### config.mk
export PLATFORM = asap7
export DESIGN_NAME = uart_peripheral
export DESIGN_NICKNAME = d
export VERILOG_FILES = /design/src/rtl/uart_peripheral.sv
export SDC_FILE = /design/constraint.sdc
export NUM_CORES = 1
export LEC_CHECK = 0
export BUFFER_PORTS_ARGS = -buffer_cell BUFx2_ASAP7_75t_R
export CORE_ASPECT_RATIO = 0.8
export CORE_UTILIZATION = 45
export CORNER = BC
export DETAILED_ROUTE_END_ITERATION = 12
export PLACE_DENSITY = 0.74
export SETUP_SLACK_MARGIN = 15.0
export SLEW_MARGIN = 25
export SYNTH_ARGS = -nofsm -noshare
export SYNTH_HDL_FRONTEND = slang
export SYNTH_SLANG_ARGS = --single-unit
### constraint.sdc
# times in ps, capacitances in fF
create_clock -name clk -period 320 [get_ports clk]
set_input_delay 48 -clock clk [delete_from_list [all_inputs] [get_ports clk]]
set_output_delay 48 -clock clk [all_outputs]
set_load 2 [all_outputs]
### src/rtl/uart_peripheral.sv
// uart_peripheral: memory-mapped UART that responds on the core's hardware-register bus.
//   BASE_INDEX+0 TX_DATA (W)   BASE_INDEX+1 STATUS (R, clears error flags)
//   BASE_INDEX+2 RX_DATA (R, pops FIFO)   BASE_INDEX+3 DIVISOR (R/W, min 2)
// Ports:
//   clk, reset_n            system clock, async active-low reset
//   register_index/read/write/write_value   bus request from the core
//   register_read_value     registered read data, zero unless addressed last cycle
//   uart_tx                 serial out (idles high)
//   uart_rx                 serial in, asynchronous to clk
module uart_peripheral #(
  parameter logic [6:0]  BASE_INDEX      = 7'd0,
  parameter logic [15:0] DEFAULT_DIVISOR = 16'd434
) (
  input  logic        clk,
  input  logic        reset_n,
  input  logic [6:0]  register_index,
  input  logic        register_read,
  input  logic        register_write,
  input  logic [15:0] register_write_value,
  output logic [15:0] register_read_value,
  output logic        uart_tx,
  input  logic        uart_rx
);

  typedef enum logic {TX_IDLE, TX_SHIFT} tx_state_t;
  typedef enum logic [1:0] {RX_IDLE, RX_START, RX_DATA, RX_STOP} rx_state_t;

  // ---------------- bus decode ----------------
  logic [6:0]  rel;
  logic [1:0]  offset;
  logic        hit, wr, rd;

  assign rel    = register_index - BASE_INDEX;
  assign hit    = (register_index >= BASE_INDEX) && (rel < 7'd4);
  assign offset = rel[1:0];
  assign wr     = register_write & hit;
  assign rd     = register_read & ~register_write & hit;

  logic [15:0] divisor;
  always_ff @(posedge clk or negedge reset_n) begin
    if (!reset_n)                 divisor <= DEFAULT_DIVISOR;
    else if (wr && offset == 2'd3) divisor <= (register_write_value < 16'd2) ? 16'd2 : register_write_value;
  end

  // ---------------- TX path ----------------
  tx_state_t   tx_state, tx_state_n;
  logic [15:0] tx_cnt, tx_cnt_n, tx_div, tx_div_n;
  logic [3:0]  tx_bit, tx_bit_n;
  logic [8:0]  tx_shift, tx_shift_n;
  logic        tx_out, tx_out_n, tx_load;
  logic        hold_full;
  logic [7:0]  hold_data;

  always_ff @(posedge clk or negedge reset_n) begin
    if (!reset_n) begin
      hold_full <= 1'b0;
      hold_data <= '0;
    end else if (tx_load) begin
      hold_full <= 1'b0;
    end else if (wr && offset == 2'd0 && !hold_full) begin
      hold_full <= 1'b1;
      hold_data <= register_write_value[7:0];
    end
  end

  always_ff @(posedge clk or negedge reset_n) begin
    if (!reset_n) begin
      tx_state <= TX_IDLE;
      tx_cnt   <= '0;
      tx_div   <= '0;
      tx_bit   <= '0;
      tx_shift <= '1;
      tx_out   <= 1'b1;
    end else begin
      tx_state <= tx_state_n;
      tx_cnt   <= tx_cnt_n;
      tx_div   <= tx_div_n;
      tx_bit   <= tx_bit_n;
      tx_shift <= tx_shift_n;
      tx_out   <= tx_out_n;
    end
  end

  always_comb begin
    tx_state_n = tx_state;
    tx_cnt_n   = tx_cnt;
    tx_div_n   = tx_div;
    tx_bit_n   = tx_bit;
    tx_shift_n = tx_shift;
    tx_out_n   = tx_out;
    tx_load    = 1'b0;
    case (tx_state)
      TX_IDLE: tx_load = hold_full;
      TX_SHIFT: begin
        if (tx_cnt == 16'd0) begin
          if (tx_bit == 4'd9) begin
            // Chain straight into a pending byte so the next start bit follows the stop bit directly.
            if (hold_full) tx_load = 1'b1;
            else           tx_state_n = TX_IDLE;
          end else begin
            tx_bit_n   = tx_bit + 4'd1;
            tx_out_n   = tx_shift[0];
            tx_shift_n = {1'b0, tx_shift[8:1]};
            tx_cnt_n   = tx_div - 16'd1;
          end
        end else begin
          tx_cnt_n = tx_cnt - 16'd1;
        end
      end
      default: tx_state_n = TX_IDLE;
    endcase
    if (tx_load) begin
      tx_state_n = TX_SHIFT;
      tx_shift_n = {1'b1, hold_data};
      tx_out_n   = 1'b0;
      tx_cnt_n   = divisor - 16'd1;
      tx_div_n   = divisor;
      tx_bit_n   = '0;
    end
  end

  assign uart_tx = tx_out;

  // ---------------- RX path ----------------
  logic        rx_meta, rx_s, rx_prev;
  rx_state_t   rx_state, rx_state_n;
  logic [15:0] rx_cnt, rx_cnt_n, rx_div, rx_div_n;
  logic [2:0]  rx_bit, rx_bit_n;
  logic [7:0]  rx_data, rx_data_n;
  logic        rx_push, rx_frame_err;

  always_ff @(posedge clk or negedge reset_n) begin
    if (!reset_n) begin
      rx_meta  <= 1'b1;
      rx_s     <= 1'b1;
      rx_prev  <= 1'b1;
      rx_state <= RX_IDLE;
      rx_cnt   <= '0;
      rx_div   <= '0;
      rx_bit   <= '0;
      rx_data  <= '0;
    end else begin
      rx_meta  <= uart_rx;
      rx_s     <= rx_meta;
      rx_prev  <= rx_s;
      rx_state <= rx_state_n;
      rx_cnt   <= rx_cnt_n;
      rx_div   <= rx_div_n;
      rx_bit   <= rx_bit_n;
      rx_data  <= rx_data_n;
    end
  end

  always_comb begin
    rx_state_n   = rx_state;
    rx_cnt_n     = rx_cnt;
    rx_div_n     = rx_div;
    rx_bit_n     = rx_bit;
    rx_data_n    = rx_data;
    rx_push      = 1'b0;
    rx_frame_err = 1'b0;
    case (rx_state)
      RX_IDLE: begin
        if (rx_prev && !rx_s) begin
          rx_state_n = RX_START;
          rx_div_n   = divisor;
          rx_cnt_n   = (divisor >> 1) - 16'd1;
        end
      end
      RX_START: begin
        if (rx_cnt == 16'd0) begin
          rx_state_n = rx_s ? RX_IDLE : RX_DATA;
          rx_cnt_n   = rx_div - 16'd1;
          rx_bit_n   = '0;
        end else begin
          rx_cnt_n = rx_cnt - 16'd1;
        end
      end
      RX_DATA: begin
        if (rx_cnt == 16'd0) begin
          rx_data_n = {rx_s, rx_data[7:1]};
          rx_cnt_n  = rx_div - 16'd1;
          if (rx_bit == 3'd7) rx_state_n = RX_STOP;
          else                rx_bit_n   = rx_bit + 3'd1;
        end else begin
          rx_cnt_n = rx_cnt - 16'd1;
        end
      end
      RX_STOP: begin
        if (rx_cnt == 16'd0) begin
          rx_state_n   = RX_IDLE;
          rx_push      = rx_s;
          rx_frame_err = ~rx_s;
        end else begin
          rx_cnt_n = rx_cnt - 16'd1;
        end
      end
      default: rx_state_n = RX_IDLE;
    endcase
  end

  // ---------------- RX FIFO and flags ----------------
  logic [7:0] fifo_mem [4];
  logic [1:0] wp, rp;
  logic [2:0] fifo_cnt;
  logic       pop, push_ok, ov_set, clr_flags, overrun, framing;

  assign pop       = rd && offset == 2'd2 && fifo_cnt != 3'd0;
  // A same-cycle pop frees the slot the incoming byte needs.
  assign push_ok   = rx_push && (fifo_cnt != 3'd4 || pop);
  assign ov_set    = rx_push && fifo_cnt == 3'd4 && !pop;
  assign clr_flags = rd && offset == 2'd1;

  always_ff @(posedge clk) begin
    if (push_ok) fifo_mem[wp] <= rx_data;
  end

  always_ff @(posedge clk or negedge reset_n) begin
    if (!reset_n) begin
      wp       <= '0;
      rp       <= '0;
      fifo_cnt <= '0;
      overrun  <= 1'b0;
      framing  <= 1'b0;
    end else begin
      if (push_ok) wp <= wp + 2'd1;
      if (pop)     rp <= rp + 2'd1;
      case ({push_ok, pop})
        2'b10:   fifo_cnt <= fifo_cnt + 3'd1;
        2'b01:   fifo_cnt <= fifo_cnt - 3'd1;
        default: fifo_cnt <= fifo_cnt;
      endcase
      overrun <= (overrun & ~clr_flags) | ov_set;
      framing <= (framing & ~clr_flags) | rx_frame_err;
    end
  end

  // ---------------- read mux ----------------
  logic [15:0] rd_data;
  always_comb begin
    rd_data = '0;
    if (rd) begin
      case (offset)
        2'd1: rd_data = {8'h00, fifo_cnt, (tx_state == TX_SHIFT), framing, overrun,
                         (fifo_cnt != 3'd0), ~hold_full};
        2'd2: rd_data = (fifo_cnt != 3'd0) ? {8'h00, fifo_mem[rp]} : 16'h0000;
        2'd3: rd_data = divisor;
        default: rd_data = '0;
      endcase
    end
  end

  always_ff @(posedge clk or negedge reset_n) begin
    if (!reset_n) register_read_value <= '0;
    else          register_read_value <= rd_data;
  end

endmodule

==> out/results.tsv, run 1 <==
metric	value	unit
max-cap-violations	0	
synthesis.instances	984	
ys.flop_type	DFFASRHQNx1	
rsz0062_at_grt	false	
finalCriticalPeriod	299	ps
status	complete, no violations	
stdcell_count	1319	
cp_top_family	simple AND/OR/NAND/NOR gates	
finalSetupTns	0	ps
clock_latency	67	ps
synth_comb_area_leader	compound AO/OA/AOI/OAI gates	
cts-root-buf	BUFx4	
dp_hpwl	2.11	mm
ys_ff_latch	177	
worst-endpoint-arrival	348	ps
slew_viol_final	0	
crit_chain	AND4x1 > AND4x2 > NOR2x2 > OR5x1 > AOI22x1 > AND5x2 > AND4x1 > OA31x2	
slowest_delay	51	ps
irDropWorstVdd	5.75	mV
synth_compound_area_share	24.6	%
antennaDiodeCount	0	
final_area	164	um^2
required	369	ps
power_density	14000	nW/um^2
cp_max_fo	9	
critPathMostFrequentCell	AND4x1	
tritoncts	built	
wire_per_inst	2.21	um
yosys.area_share.simple	19.7	%
ys_types	43	
postSynthAreaPerCell	0.146	um^2
cp-start-kind	flip-flop	
die_w	22.0	um
grt_overflow	0	
gp_routability_congestion	0.585	
setup_violations	0	
fp-row-count	58	
seqCellArea	64.3	um^2
place_inst	1258	
fin_crit_sh	93.5	%
io_buffers	44	
p_total	2.29	mW
route.detailed.drc	0	
multi_input_area	71.2	um^2
dieArea	396	um^2
synth-warning-count	1	
cts_buffers	17	
grt_pass1_vias	8720	
dpl_worst_slack	20.4	ps
hold_viol	0	
core_region_area	312	um^2
leakage	95.7	nW
cts_sinks	177	
dieHeight	18.0	um
first_pass_iters	4	
boundaryPins	45	
relSlewSlack	56.5	%
synth_xor_area_share	4.79	%
wl	2.92	mm
finClkSkew	6.88	ps
path_class	reg2reg	
grt_max_degree	39	
max-clock-path-buffers	2	
place_area	155	um^2
fill_cells	1480	
htree_levels	4	
start_util	46.2	%
crit_buf_inv	0	
hold_slack	2.31	ps
postSynth.asyncResetShare	81.9	%
first_iter_violations	281	
syn-cell-area	144	um^2
setup_ws	20.8	ps
final_nets	1218	
drive_above_1_share	32.5	%
hold_path.class	in2async	
max_freq	3.34	GHz
routed_via_density	7.60	
dr_total_vias	10000	
clkTransAtPathRegs	14	ps
synthAdderAreaFrac	0.182	%
cp-end-kind	flip-flop	
synth-seq-area-share	44.6	%
crit_slowest_cell	DFFASRHQNx1	
grt_pass1_wl	4.54	mm
layout_common_cells	145 x DFFASRHQNx1, 145 x TIEHIx1, 90 x OA21x2	
tightest_slew	139	ps
final_antenna_net_count	0	
final_core_util	52.6	%
areaGrowthSynthToFinish	14.0	%
grt_util_all_layers	8.92	%
[report_power, final]
group | internal, mW | switching, mW
registers | 0.833 | 0.136
clock network | 0.385 | 0.375
logic | 0.316 | 0.249
[cell families (layout without fill, tap and decap cells)]
group	count (synthesis)	in the layout
flops	177	177
xor+xnor	43	43
fa+ha+maj	2	2
other cells	1	145
buf+inv	142	216
simple gates	302	302
compound gates	317	318
[synthesized netlist by cell type (3+ instances only)]
master,count,area share (%)
AND2x2,68,4.1
AND3x1,46,2.8
AND3x4,3,0.43
AND4x1,15,1.1
AND5x1,5,0.40
AO21x1,64,3.9
AO221x1,15,1.5
AO22x1,8,0.73
AO32x1,6,0.49
AOI21x1,67,5.4
AOI22x1,5,0.51
BUFx2,52,2.6
BUFx6f,5,0.51
DFFASRHQNx1,145,38
DFFHQNx1,32,6.5
INVx1,80,2.4
NAND2x1,84,5.1
NOR2x1,28,1.7
NOR3x1,3,0.33
OA211x2,24,1.9
OA21x2,90,6.4
OA31x2,5,0.76
OAI21x1,24,1.9
OAI22x1,6,0.61
OR2x2,10,0.61
OR3x1,16,0.97
OR4x1,8,0.57
OR5x1,8,0.65
XNOR2x2,35,3.9
XOR2x2,8,0.89
[sequential cells by signal, indices dropped and copies added, names as in the netlist, 3 cells and up]
register,cells
rx_data,8
fifo_mem,32
rx_bit,3
divisor,16
rx_div,16
tx_div,16
hold_data,8
tx_cnt,16
fifo_cnt,3
register_read_value,16
tx_bit,4
tx_shift,9
rx_cnt,16
[path summary, 6_finish.rpt]
kind / from / endpoint / slack [ps] / cells past startpoint
min in group clk: register_write_value[0] / divisor[0]$_DFFE_PN0P_ / 8 / 3
setup / recovery: tx_cnt[15]$_DFFE_PN0P_ / tx_cnt[14]$_DFFE_PN0P_ / 21 / 8
setup reg to reg: tx_cnt[15]$_DFFE_PN0P_ / tx_cnt[14]$_DFFE_PN0P_ / 21 / 8
hold reg to reg: rx_meta$_DFF_PN1_ / rx_s$_DFF_PN1_ / 31 / 1
max in group asynchronous: reset_n / divisor[1]$_DFFE_PN1P_ / 220 / 3
hold / removal: reset_n / tx_div[13]$_DFFE_PN0P_ / 2 / 2
[layout make-up]
type | instances | share of cell area, %
Sequential cell | 177 | 39.2
Inverter | 81 | 2.17
Clock buffer | 20 | 2.41
Timing Repair Buffer | 103 | 5.04
Clock inverter | 12 | 1.92
Multi-Input combinational cell | 665 | 43.4
Tap cell | 116 | 2.06
Tie cell | 145 | 3.86
[worst register-to-register path: cells and delay by family, from the launching register on]
| family | cells | stage delay, ps |
|---|---|---|
| AND/OR/NAND/NOR | 6 | 194 |
| flip-flops | 1 | 51 |
| AO/OA/AOI/OAI | 2 | 40 |
[routing by layer]
metal | GRT usage, % | share of wire (%) | wire length, um | up-vias
M7 | 0 | 0 | 0 | -
M6 | 0 | 0 | 0 | 0
M5 | 1.65 | 1.1 | 33 | 0
M4 | 3.07 | 13 | 370 | 42
M3 | 16.7 | 47 | 1360 | 656
M2 | 22.5 | 39 | 1150 | 5660
M1 | - | - | - | 3669
[timing repair]
action / CTS / global route
endpoints found under the setup margin: 0 / 7
resized for setup: 0 / 2
setup buffers: 0 / 9
hold buffers: 17 / 2
endpoints found under the hold margin: 25 / 2
Power figures use the tool's default switching activity.
==> run 2: changes to the inputs <==
--- a/config.mk
+++ b/config.mk
@@ -10,7 +10,6 @@
 export CORE_UTILIZATION = 45
 export CORNER = BC
 export DETAILED_ROUTE_END_ITERATION = 12
-export PLACE_DENSITY = 0.74
 export SETUP_SLACK_MARGIN = 15.0
 export SLEW_MARGIN = 25
 export SYNTH_ARGS = -nofsm -noshare
==> out/results.tsv, run 2 (synthesis results as in run 1) <==
metric	value	unit	change
clock_latency	69	ps	was 67 ps
leakage	94.7	nW	was 95.7 nW
boundaryPins	45		unchanged
place_area	155	um^2	about the same
dieArea	396	um^2	unchanged
worst-endpoint-arrival	349	ps	was 348 ps
htree_levels	4		unchanged
grt_util_all_layers	9.32	%	was 8.92%
top_layer	M5		unchanged
gp_routability_congestion	0.585		about the same
first_iter_violations	325		was 281
tightest_slew	173	ps	was 139 ps
drive_above_1_share	32.2	%	was 32.5%
finClkSkew	7.47	ps	was 6.88 ps
io_buffers	44		unchanged
dp_hpwl	2.20	mm	was 2.11 mm
cts-root-buf	BUFx4		unchanged
drt-m2-wl	1.30	mm	was 1.15 mm
cts_buffers	17		unchanged
wire_per_inst	2.27	um	was 2.21 um
routed_via_density	7.44		was 7.60
finalSetupTns	0	ps	unchanged
top_register	fifo_mem		unchanged
rsz0062_at_grt	false		unchanged
setup_ws	21.3	ps	was 20.8 ps
max-cap-violations	0		unchanged
cp_max_fo	9		unchanged
slew_viol_final	0		unchanged
wl	2.98	mm	was 2.92 mm
pwr-share-comb	24.8	%	was 24.6%
clkTransAtPathRegs	14	ps	about the same
switching_power	763	uW	was 760 uW
relSlewSlack	45.9	%	was 56.5%
fin_crit_sh	93.4	%	was 93.5%
irDropWorstVdd	4.69	mV	was 5.75 mV
cts_setup_buffers	0		unchanged
cts_sinks	177		unchanged
die_w	22.0	um	unchanged
fp-row-count	58		unchanged
route.detailed.drc	0		unchanged
start_util	46.2	%	unchanged
areaGrowthSynthToFinish	13.5	%	was 14.0%
cp-start-kind	flip-flop		unchanged
cp-end-kind	flip-flop		unchanged
required	370	ps	was 369 ps
max-clock-path-buffers	2		unchanged
status	complete, no violations		unchanged
sequentialPowerShare	42.8	%	was 42.2%
power.share.clock	32.5	%	was 33.1%
path_class	reg2reg		unchanged
final_area	163	um^2	was 164 um^2
dpl_worst_slack	21.6	ps	was 20.4 ps
core_region_area	312	um^2	unchanged
hold_viol	0		unchanged
antennaDiodeCount	0		unchanged
internal-power	1.50	mW	was 1.53 mW
grt_max_degree	51		was 39
dieHeight	18.0	um	unchanged
wl_m4	252	um	was 370 um
final_antenna_net_count	0		unchanged
finalCriticalPeriod	299	ps	about the same
largest_reg_flops	32		unchanged
layout_common_cells	145 x DFFASRHQNx1, 145 x TIEHIx1, 90 x OA21x2		unchanged
first_pass_iters	4		unchanged
setup_violations	0		unchanged
m3_length	1.39	mm	was 1.36 mm
dr_total_vias	9766		was 10000
swShare	33.7	%	was 33.1%
final_nets	1212		was 1218
grt_pass1_vias	8643		was 8720
grt_overflow	0		unchanged
hold_path.class	in2reg		was in2async
max_freq	3.35	GHz	was 3.34 GHz
power_density	13900	nW/um^2	was 14000 nW/um^2
grt_pass1_wl	4.67	mm	was 4.54 mm
tritoncts	built		unchanged
[run 2: cell types whose count changed in the layout (fill, tap and decap cells not counted), sizes merged]
| cell | before | now |
|---|---|---|
| AOI21 | 68 | 67 |
| CKINVDC | 8 | 9 |
| INV | 85 | 86 |
| BUF | 123 | 116 |
[run 2: metal layers]
layer / track usage (%) / up-vias
M5: 1.72 / 0
M7: 0 / -
M3: 17.4 / 473
M1: - / 3655
M2: 24.2 / 5596
M6: 0 / 0
M4: 2.62 / 42
[run 2: per-stage QoR]
stage	util, %	total power [mW]	hold slack, ps	instances
6_report	52.4	2.27	6.84	1313
5_1_grt	52.4	2.33	3.96	1313
4_1_cts	52.3	2.27	0.278	1310
3_5_place_dp	49.6	1.54	32.7	1262
3_3_place_gp	49.6	1.54	32.2	1262
2_1_floorplan	-	1.46	22.2	1128
[run 2: timing repair]
item                       in CTS  in global routing
hold buffers                   16                  3
setup endpoints to repair       0                  3
hold endpoints to repair       17                  7
gates resized for setup         0                  2
[run 2: final timing paths]
check | depth (start not counted) | startpoint | end | slack [ps]
min reg2reg | 1 | rx_meta$_DFF_PN1_ | rx_s$_DFF_PN1_ | 32
max | 8 | tx_cnt[7]$_DFFE_PN0P_ | tx_cnt[14]$_DFFE_PN0P_ | 21
max in group asynchronous | 3 | reset_n | rx_cnt[13]$_DFFE_PN0P_ | 213
min | 3 | register_write_value[15] | divisor[15]$_DFFE_PN0P_ | 7
min in group asynchronous | 2 | reset_n | tx_bit[3]$_DFFE_PN0P_ | 9
max reg2reg | 8 | tx_cnt[7]$_DFFE_PN0P_ | tx_cnt[14]$_DFFE_PN0P_ | 21
[run 2: power groups by stage]
stage | Clock, mW | Sequential, mW | Combinational, mW
after floorplan | 0 | 0.959 | 0.497
after global placement | 0 | 0.989 | 0.551
after detailed placement | 0 | 0.988 | 0.554
after CTS | 0.742 | 0.970 | 0.559
after global routing | 0.768 | 0.978 | 0.585
final | 0.736 | 0.970 | 0.562
[run 2: area by class of cell]
type	count	area [um^2]
fill	1651	149
multi-input combinational	664	71.1
sequential	177	64.3
timing repair buffer	98	7.79
tie	145	6.34
clock buffer	18	3.60
inverter	81	3.56
clock inverter	14	3.40
tap	116	3.38
[run 2: critical path, cell delays in order (launching register included)]
cell and delay, ps:
DFFASRHQNx1 50, AND4x1 31, AND4x2 34, NOR2x2 17
OR5x1 44, AOI22x1 21, AND5x2 37, AND4x1 26
OA31x2 19
